## src/rtl/seq_hit_display.sv

```systemverilog
// -----------------------------------------------------------------------------
// seq_hit_display
//
// Counts rising edges of a sequence-detector flag (one hit per det_in level,
// no matter how long it is held) as a BCD digit 0..9 and drives a 7-segment
// display with it. The decimal point flags recent hits.
//
// Optional feature macro: HIT_STRETCH_EN
//   defined   : dp is held for STRETCH_CYCLES clocks after each hit; a new hit
//               restarts the hold time.
//   undefined : dp is a single-cycle pulse alongside each digit update.
//
// Ports
//   clk       in   single clock, all state changes on its rising edge
//   rst       in   synchronous active-high reset
//   ena       in   hit-counting enable
//   det_in    in   detection flag from the sequence detector (level or pulse)
//   clr       in   synchronous clear of count, ovf and stretch timer
//   seg_out   out  [7:0] registered segments, bit0=a .. bit6=g, bit7=dp
//   count_out out  [3:0] registered BCD hit count
//   ovf       out  sticky flag, set on a 9->0 wrap
// -----------------------------------------------------------------------------
module seq_hit_display #(
    parameter logic [15:0] STRETCH_CYCLES = 16'd50000
) (
    input  logic       clk,
    input  logic       rst,
    input  logic       ena,
    input  logic       det_in,
    input  logic       clr,
    output logic [7:0] seg_out,
    output logic [3:0] count_out,
    output logic       ovf
);

    logic       det_q, det_d;
    logic [3:0] count_q, count_d;
    logic       ovf_q, ovf_d;
    logic [7:0] seg_q, seg_d;
    logic       hit;
    logic       dp;

`ifdef HIT_STRETCH_EN
    logic [15:0] timer_q, timer_d;
`else
    logic        hit_q, hit_d;
`endif

    // Active-high segments a..g; out-of-range codes show a dash.
    function automatic logic [6:0] decode(input logic [3:0] v);
        case (v)
            4'd0:    decode = 7'h3F;
            4'd1:    decode = 7'h06;
            4'd2:    decode = 7'h5B;
            4'd3:    decode = 7'h4F;
            4'd4:    decode = 7'h66;
            4'd5:    decode = 7'h6D;
            4'd6:    decode = 7'h7D;
            4'd7:    decode = 7'h07;
            4'd8:    decode = 7'h7F;
            4'd9:    decode = 7'h6F;
            default: decode = 7'h40;
        endcase
    endfunction

    always_comb begin
        // NOTE: every variable gets a default first so no path can infer a latch.
        det_d   = det_in;
        count_d = count_q;
        ovf_d   = ovf_q;

        // det_q tracks det_in even while disabled, so a level already high
        // when ena rises is never seen as an edge.
        hit = det_in & ~det_q & ena;

        if (clr) begin
            count_d = 4'd0;
            ovf_d   = 1'b0;
        end else if (hit) begin
            if (count_q == 4'd9) begin
                count_d = 4'd0;
                ovf_d   = 1'b1;
            end else if (count_q > 4'd9) begin
                // Recovery from an illegal code: restart without flagging a wrap.
                count_d = 4'd0;
            end else begin
                count_d = count_q + 4'd1;
            end
        end

`ifdef HIT_STRETCH_EN
        // The timer runs down regardless of ena; clr wins over a reload.
        timer_d = timer_q;
        if (clr) begin
            timer_d = 16'd0;
        end else if (hit) begin
            timer_d = STRETCH_CYCLES;
        end else if (timer_q != 16'd0) begin
            timer_d = timer_q - 16'd1;
        end
        // timer_q is loaded on the hit edge, so dp rises on the following edge
        // together with the new digit and stays up for STRETCH_CYCLES clocks.
        dp = (timer_q != 16'd0);
`else
        hit_d = hit & ~clr;
        dp    = hit_q;
`endif

        // Segments decode the already-registered count: one more edge of latency.
        seg_d = {dp, decode(count_q)};
    end

    always_ff @(posedge clk) begin
        // NOTE: sequential state uses non-blocking assignments so every flop
        // samples pre-edge values regardless of statement order.
        if (rst) begin
            det_q   <= 1'b0;
            count_q <= 4'd0;
            ovf_q   <= 1'b0;
            seg_q   <= 8'h3F;
`ifdef HIT_STRETCH_EN
            timer_q <= 16'd0;
`else
            hit_q   <= 1'b0;
`endif
        end else begin
            det_q   <= det_d;
            count_q <= count_d;
            ovf_q   <= ovf_d;
            seg_q   <= seg_d;
`ifdef HIT_STRETCH_EN
            timer_q <= timer_d;
`else
            hit_q   <= hit_d;
`endif
        end
    end

    assign seg_out   = seg_q;
    assign count_out = count_q;
    assign ovf       = ovf_q;

endmodule
```

## config.mk

```make
export PLATFORM = asap7
export DESIGN_NAME = seq_hit_display
export DESIGN_NICKNAME = d
export VERILOG_FILES = /design/src/rtl/seq_hit_display.sv
export SDC_FILE = /design/constraint.sdc
export NUM_CORES = 1
export LEC_CHECK = 0
export BUFFER_PORTS_ARGS = -buffer_cell BUFx4_ASAP7_75t_R
export CELL_PAD_IN_SITES_DETAIL_PLACEMENT = 0
export CELL_PAD_IN_SITES_GLOBAL_PLACEMENT = 2
export CORE_ASPECT_RATIO = 0.6
export CORE_UTILIZATION = 33
export CORNER = TC
export CTS_CLUSTER_DIAMETER = 50
export DETAILED_ROUTE_END_ITERATION = 12
export GPL_TIMING_DRIVEN = 0
export HOLD_SLACK_MARGIN = 3.0
export PLACE_DENSITY_LB_ADDON = 0.1
export SLEW_MARGIN = 10
export SYNTH_ARGS = -nofsm -noshare
export SYNTH_HDL_FRONTEND = slang
export SYNTH_SLANG_ARGS = --single-unit
```

## constraint.sdc

```tcl
# times in ps, capacitances in fF
create_clock -name clk -period 200 [get_ports clk]
set_clock_uncertainty 10 [all_clocks]
set_input_delay 20 -clock clk [delete_from_list [all_inputs] [get_ports clk]]
set_output_delay 20 -clock clk [all_outputs]
set_load 1 [all_outputs]
```

==> impl_metrics.csv, run 1 <==
group,metric,value,unit
yosys,syn_area,10.5,µm²
sta,slew_headroom,83.1,%
cts,cts-htree-levels,1,
pwr,power_frac_clock,39.3,%
sta,whs,3.31,ps
yosys,synthesis.nets,89,
cts,cts-root-buf,"BUFx2",
cts,insertion_delay,45,ps
sta,report.final.hold_viol_count,0,
detailed_routing,routed_wl,192,µm
die,core,29.3,µm²
pwr,leakage,17.5,nW
yosys,yosysTopAreaCellShare,41.8,%
worst_setup_path,critPathLaunchType,"flop",
final_layout,n_antenna_cell,0,
yosys,synthTopCellsByCount,"DFFHQNx1 (15), INVx1 (12), AO21x1 (9), NOR2x1 (8), OA21x2 (7)",
detailed_routing,ant_nets,0,
die,fp.dieArea,59.0,µm²
worst_setup_path,critPathCaptureType,"flop",
placement,io_buffers,16,
cts,clk_pin_slew,31,ps
placement,dp.cells,130,
sta,timing.final.crit_share,97.4,%
worst_setup_path,crit_family,"flip-flops",
yosys,syn_inst,84,
detailed_routing,drt_iter0_drc,25,
global_route,grt_max_degree,11,
worst_setup_path,rr_endpoint,"seg_out[3]",
worst_setup_path,worst-setup-path-type,"reg -> reg",
sta,setup_viol,0,
die,rows,15,
final_layout,syn_to_final_growth,37.5,%
sta,layout_min_cycle_time,195,ps
worst_setup_path,r2r_cells,5,
worst_setup_path,regToRegSetupSlack,5,ps
hold_path,whs_path_depth,3,
placement,gp_congestion,0.464,
yosys,synth_cell_types,23,
cts,clock-sinks,15,
worst_setup_path,timing.rr.start,"count_out[1]",
detailed_routing,drc,0,
die,fp.dieH,6.36,µm
die,die_x,9.27,µm
worst_setup_path,crit_fanout,7,
sta,timing.fmax,5130,MHz
cts,cts_tree,"done",
placement,place_hpwl,139,µm
hold_path,worstHoldStart,"rst",
yosys,synthFlopType,"DFFHQNx1",
pwr,vdd_drop_max,0.00278,V
yosys,ys_ff_latch,15,
yosys,synth_area_per_cell,0.125,µm²
global_route,track_usage,4.24,%
yosys,async_reset_ff_share,0,%
yosys,synth-seq-area-share,41.8,%
pwr,power-per-cell-area,11900,nW/µm²
sta,slew_violations,0,
final_layout,layoutNonFillerInstCount,145,
final_layout,layout.nets,121,
worst_setup_path,cpMaxStageDelayCell,"DFFHQNx1",
hold_path,hp-class,"in -> reg",
worst_setup_path,worstPathCellList,"BUFx6f -> AND2x4 -> AO32x1 -> NOR2x1 -> AO21x2",
sta,tightest_slew,54.1,ps
pwr,seqPwrFrac,52.4,%
cts,clock_path_buffers,2,
pwr,switching_power,37.8,µW
outcome,status,"finished, final reports clean",
final_layout,finalCoreUtilization,49.1,%
pwr,p_int,133,µW
worst_setup_path,crit_buf_inv,1,
cts,numCtsBuffers,3,
worst_setup_path,slowest_delay,59,ps
global_route,grt_first_pass_wirelength,304,µm
sta,setup_tns,0,ps
detailed_routing,dr_total_vias,755,
detailed_routing,post_drt_wl_per_cell,1.32,µm
pwr,combPwrFrac,8.2,%
global_route,grt_pass1_vias,666,
yosys,post-synth-top-count-cell,"DFFHQNx1",
yosys,synth.area.top_cells,"DFFHQNx1 (42%), AO21x1 (7.5%), OA21x2 (6.8%), NOR2x1 (6.7%), AND3x1 (5.0%)",
worst_setup_path,worstPathRequired,223,ps
yosys,synth-warning-count,2,
pwr,p_sw_share,22.1,%
detailed_routing,routed_via_density,5.21,
die,start_util,35.7,%
final_layout,final_layout_size_suffix_gt1_share,47.8,%
run,max_cap_violations,0,
hold_path,holdPathEnd,"seg_out[7]",
global_route,overflow,0,
detailed_routing,first_pass_iters,2,
yosys,synth_top_area_cell,"DFFHQNx1",
worst_setup_path,critPathArrivalTime,218,ps
die,io_pins,18,
==> cells in the final DEF (no fill, tap or decap), drive strengths merged <==
master and instances:
NAND2 4, OA21 7, BUF 37, AOI21 1, AND4 2, OR2 1, INV 14, NOR2 9
DFFHQN 15, AO32 1, OR3 2, AND2 5, AO21 10, AND3 6, XOR2 1
==> worst max path at each step <==
| stage | cells after the start | slack (ps) | from | endpoint |
|---|---|---|---|---|
| floorplan | 5 | 11 | count_out[1] | seg_out[3] |
| global placement | 5 | 3 | count_out[1] | seg_out[3] |
| detailed placement | 5 | 2 | count_out[1] | seg_out[3] |
| CTS | 3 | 0.02 | count_out[2] | count_out[2] |
| global route | 4 | -0.8 | count_out[3] | seg_out[3] |
| finish | 5 | 5 | count_out[1] | seg_out[3] |
==> worst register-to-register path, stage delays in order, from the launching register on <==
cell	delay, ps
DFFHQNx1	59
BUFx6f	26
AND2x4	25
AO32x1	30
NOR2x1	12
AO21x2	20
==> registers in the layout (all words and copies together) (netlist names) <==
name and cells:
count_out 4, ovf 1, det_q 1, seg_out 8
dp 1
==> kinds of logic after synthesis <==
| kind of cell | share of synthesized area [%] |
|---|---|
| flops | 41.8 |
| simple gates | 26.2 |
| buf+inv | 13.0 |
| xor+xnor | 1.53 |
| compound gates | 17.5 |
==> cell type report <==
cell class / instances / area (µm²)
buffer: 6 / 0.700
clock buffer: 4 / 0.423
fill: 161 / 14.9
inverter: 14 / 0.700
multi-input combinational: 49 / 4.74
sequential: 15 / 4.37
tap: 30 / 0.875
timing repair buffer: 27 / 2.58
==> power by group through the flow <==
| stage | registers (mW) | clock network, mW | logic, mW |
|---|---|---|---|
| 5_1_grt | 0.0899 | 0.0710 | 0.0148 |
| 3_5_place_dp | 0.0939 | 0 | 0.0129 |
| 6_report | 0.0899 | 0.0673 | 0.0141 |
| 2_1_floorplan | 0.0938 | 0 | 0.00886 |
| 3_3_place_gp | 0.0939 | 0 | 0.0128 |
| 4_1_cts | 0.0899 | 0.0684 | 0.0141 |
==> repair_timing <==
item                       in CTS  in global routing
hold endpoints to repair        8                  0
setup endpoints to repair       3                  4
resized for setup               0                  4
hold buffers                    2                  0
setup buffers                   3                  6
pin swaps                       0                  2
==> metrics by stage <==
step                total power, mW  instance area, µm²  setup WS, ps
floorplan                     0.103                10.5          11.0
global placement              0.107                13.0          3.39
detailed placement            0.107                13.0          2.23
CTS                           0.172                13.8        0.0157
global route                  0.176                14.4        -0.783
finish                        0.171                14.4          5.17
==> per-layer routing <==
| metal | vias to the layer above | wire length, µm | GRT usage, % |
|---|---|---|---|
| M3 | 27 | 79 | 6.90 |
| M6 | 0 | 0 | 0 |
| M1 | 326 | - | - |
| M5 | 0 | 14 | 2.71 |
| M4 | 16 | 8 | 1.78 |
| M7 | - | 0 | 0 |
| M2 | 386 | 90 | 9.72 |
Note: power is estimated with default switching activity, not from simulation.
==> run 2: changes to the inputs <==
CORE_UTILIZATION = 30   (was 33)
clock period = 178 ps   (was 200 ps; I/O delays follow)
==> impl_metrics.csv, run 2 (synthesized netlist as in run 1, its figures left out) <==
group,metric,value,unit
final_layout,regArea,4.37,µm²
placement,dp.cells,132,
sta,slew_violations,0,
worst_setup_path,worstPathRequired,203,ps
cts,clock-sinks,15,
cts,cts-root-buf,"BUFx2",
die,io_pins,18,
global_route,overflow,0,
detailed_routing,routed_wl,202,µm
final_layout,nFillCells,187,
detailed_routing,dr_total_vias,778,
die,fp.dieArea,63.3,µm²
final_layout,finalCoreUtilization,48.0,%
final_layout,layout.nets,129,
cts,insertion_delay,45,ps
run,max_cap_violations,0,
detailed_routing,drt_iter0_drc,24,
cts,cts-htree-levels,1,
final_layout,mostFrequentLayoutCells,"DFFHQNx1 (15), BUFx3 (12), BUFx4 (12)",
global_route,track_usage,4.43,%
die,core,32.7,µm²
pwr,finalPower,195,µW
placement,place_hpwl,142,µm
sta,timing.final.crit_share,109,%
pwr,vdd_drop_max,0.00260,V
sta,tightest_slew,52.9,ps
worst_setup_path,critPathLaunchType,"flop",
outcome,violations,"negative setup slack",
cts,clock_path_buffers,2,
sta,timing.fmax,5160,MHz
die,rows,16,
hold_path,hp-class,"in -> reg",
worst_setup_path,critPathCaptureType,"flop",
global_route,grt_max_degree,11,
detailed_routing,post_drt_wl_per_cell,1.30,µm
final_layout,largest_register_ffs,8,
global_route,grt_pass1_vias,803,
final_layout,n_antenna_cell,0,
worst_setup_path,crit_fanout,4,
sta,fin_ws,-15.6,ps
sta,report.final.hold_viol_count,0,
cts,clk_pin_slew,30,ps
outcome,status,"finished with violations",
final_layout,layoutNonFillerInstCount,155,
final_layout,layout_commonest_cell,"DFFHQNx1",
pwr,power-per-cell-area,12500,nW/µm²
global_route,grt_first_pass_wirelength,344,µm
pwr,leakage,20.3,nW
detailed_routing,routed_via_density,5.02,
cts,cts_tree,"done",
sta,slew_headroom,83.5,%
worst_setup_path,critPathArrivalTime,218,ps
final_layout,multi_input_area,4.87,µm²
sta,rsz0062_at_grt,"true",
sta,setup_viol,12,
detailed_routing,first_pass_iters,2,
final_layout,syn_to_final_growth,49.7,%
cts,numCtsBuffers,3,
worst_setup_path,worst-setup-path-type,"reg -> reg",
die,fp.dieH,6.58,µm
sta,layout_min_cycle_time,194,ps
placement,gp_congestion,0.458,
die,start_util,32.1,%
detailed_routing,ant_nets,0,
die,die_x,9.63,µm
final_layout,final_layout_size_suffix_gt1_share,53.7,%
placement,io_buffers,16,
detailed_routing,drc,0,
sta,setup_tns,-78.3,ps
## run 2: per-stage QoR
stage                     area, µm²  hold slack, ps  worst slack [ps]
after floorplan                10.5            14.8             -8.58
after global placement         13.1            39.2             -14.5
after global routing           15.7            5.91             -22.0
final                          15.7            5.04             -15.6
after detailed placement       13.1            39.7             -14.5
after CTS                      15.5            3.90             -13.8
## run 2: area by class of cell
class,instances,share of cell area [%]
plain buffers,6,4.56
multi-input cells,49,31.1
clock buffers,4,2.70
inverters,14,4.74
well taps,32,5.95
flip-flops and latches,15,27.9
repair buffers,35,23.1
## run 2: what timing repair did
action	4_1_cts	5_1_grt
hold buffers	3	1
gates resized for setup	16	2
pin swaps	9	11
setup endpoints to repair	13	15
hold endpoints to repair	8	1
setup buffers	15	0
gates cloned	0	0
## run 2: worst max-delay path, cell delays in order, from the launching register on
cell and delay, ps:
DFFHQNx1 65, BUFx3 28, NOR2x2 15, AND2x4 22
AND3x1 23, OA21x2 20
## run 2: final timing paths
kind | end | from | slack, ps | cells after the start
worst max-delay path | count_out[3] | count_out[0] | -16 | 5
worst max register to register | count_out[3] | count_out[0] | -16 | 5
worst min-delay path | seg_out[6] | rst | 5 | 3
worst min register to register | seg_out[7] | dp | 38 | 1
## run 2: power by group
part           internal [mW]  switching [mW]
clock network         0.0408          0.0344
registers              0.101        0.000560
logic                 0.0113         0.00793
total                  0.153          0.0428
## run 2: layer usage
metal	GRT usage (%)	vias up	routed length [µm]
M4	2.00	15	12
M5	2.12	0	13
M6	0	0	0
M2	9.12	398	88
M1	-	342	-
M3	8.54	23	88
M7	0	-	0
==> run 3: changes to the inputs <==
SETUP_SLACK_MARGIN = 50.0   (was default)
SLEW_MARGIN = default   (was 10)
==> impl_metrics.csv, run 3 (synthesized netlist as in run 1, its figures left out) <==
group,metric,value,unit
worst_setup_path,crit_fanout,7,
cts,clk_pin_slew,30,ps
sta,rsz0062_at_grt,"true",
run,max_cap_violations,0,
cts,clock-sinks,15,
placement,pre_cts_ws,-15.6,ps
worst_setup_path,worstSetupStartpoint,"count_out[1]",
cts,clock_path_buffers,2,
placement,io_buffers,16,
pwr,vdd_drop_max,0.00304,V
sta,report.final.hold_viol_count,0,
final_layout,mostFrequentLayoutCells,"DFFHQNx1 (15), BUFx3 (12), INVx1 (11), BUFx4f (11), BUFx6f (10)",
cts,insertion_delay,45,ps
sta,fin_ws,-15.5,ps
hold_path,whs_path_depth,3,
worst_setup_path,critPathArrivalTime,217,ps
pwr,power-per-cell-area,12300,nW/µm²
final_layout,layout.nets,130,
cts,numCtsBuffers,3,
global_route,grt_max_degree,11,
cts,cts-root-buf,"BUFx2",
detailed_routing,routed_via_density,5.32,
global_route,track_usage,4.57,%
detailed_routing,post_drt_wl_per_cell,1.36,µm
detailed_routing,first_pass_iters,2,
sta,tightest_slew,55.7,ps
hold_path,worstHoldStart,"rst",
final_layout,multi_input_area,4.87,µm²
cts,cts-htree-levels,1,
worst_setup_path,critPathCaptureType,"flop",
detailed_routing,ant_nets,0,
final_layout,layoutNonFillerInstCount,156,
detailed_routing,dr_total_vias,830,
final_layout,final_layout_size_suffix_gt1_share,53.2,%
detailed_routing,drt_iter0_drc,4,
hold_path,hp-class,"in -> reg",
placement,dp.cells,132,
die,core,32.7,µm²
worst_setup_path,r2r_cells,5,
worst_setup_path,critPathLaunchType,"flop",
final_layout,regArea,4.37,µm²
final_layout,finalCoreUtilization,48.7,%
final_layout,largest_register_ffs,8,
sta,timing.final.crit_share,109,%
worst_setup_path,worstPathRequired,202,ps
sta,timing.fmax,5170,MHz
worst_setup_path,timing.rr.start,"count_out[1]",
sta,setup_viol,15,
global_route,grt_first_pass_wirelength,341,µm
pwr,leakage,20.9,nW
sta,slew_violations,0,
die,fp.dieH,6.58,µm
cts,cts_tree,"done",
global_route,overflow,0,
die,fp.dieArea,63.3,µm²
outcome,status,"finished with violations",
final_layout,layout_commonest_cell,"DFFHQNx1",
die,die_x,9.63,µm
outcome,violations,"negative setup slack",
global_route,grt_pass1_vias,761,
detailed_routing,drc,0,
sta,slew_headroom,82.6,%
final_layout,syn_to_final_growth,51.8,%
final_layout,nFillCells,173,
final_layout,n_antenna_cell,0,
die,start_util,32.1,%
detailed_routing,routed_wl,212,µm
sta,layout_min_cycle_time,194,ps
placement,place_hpwl,140,µm
worst_setup_path,worst-setup-path-type,"reg -> reg",
die,rows,16,
placement,gp_congestion,0.457,
die,io_pins,18,
==> run 3: changes by cell type in the layout (fill, tap and decap cells not counted) <==
cell / delta
AND2x2: -1
AND2x4: +1
BUFx4: -8
BUFx4f: +9
INVx5: +1
INVx6: -1
NAND2x1: +1
NAND2x2: -1
==> run 3: report_power, final <==
group	switching [mW]	leakage [nW]	internal (mW)
clock network	0.0349	0.512	0.0408
logic	0.00813	17.1	0.0111
registers	0.000694	3.26	0.101
total	0.0437	20.9	0.152
==> run 3: area by class of cell <==
type | count | share of cell area (%)
multi-input cells | 49 | 30.6
plain buffers | 6 | 5.05
clock buffers | 4 | 2.66
inverters | 14 | 4.59
repair buffers | 36 | 23.7
flip-flops and latches | 15 | 27.5
well taps | 32 | 5.87
==> run 3: stage by stage <==
step	cell area, µm²	setup TNS, ps	hold WS [ps]	power (mW)
global placement	13.1	-89.3	39.1	0.120
CTS	15.4	-134	3.34	0.197
floorplan	10.5	-40.1	14.8	0.115
finish	15.9	-140	4.98	0.196
global route	15.9	-220	5.27	0.203
detailed placement	13.1	-99.2	39.2	0.120
==> run 3: critical path, cell delays in order (launching register included) <==
cell and delay (ps):
DFFHQNx1 58, BUFx6f 27, AND2x4 23, AO32x1 31
NOR2x1 12, AO21x2 20
==> run 3: path summary, 6_finish.rpt <==
check / to / slack [ps]
max reg2reg: seg_out[3] / -16
min reg2reg: seg_out[7] / 38
max: seg_out[3] / -16
min: seg_out[6] / 5
==> run 3: what timing repair did <==
item / CTS / global route
pin swaps: 11 / 7
setup buffers: 12 / 3
hold buffers: 3 / 1
gates resized for setup: 21 / 5
hold endpoints to repair: 8 / 1
cloned: 1 / 0
endpoints found under the setup margin: 26 / 26
==> run 3: routing by layer <==
| layer | track usage, % | vias to the layer above | wire [µm] |
|---|---|---|---|
| M7 | 0 | - | 0 |
| M6 | 0 | 0 | 0 |
| M5 | 2.19 | 2 | 11 |
| M4 | 2.06 | 16 | 17 |
| M3 | 8.07 | 36 | 88 |
| M2 | 10.2 | 432 | 95 |
| M1 | - | 344 | - |
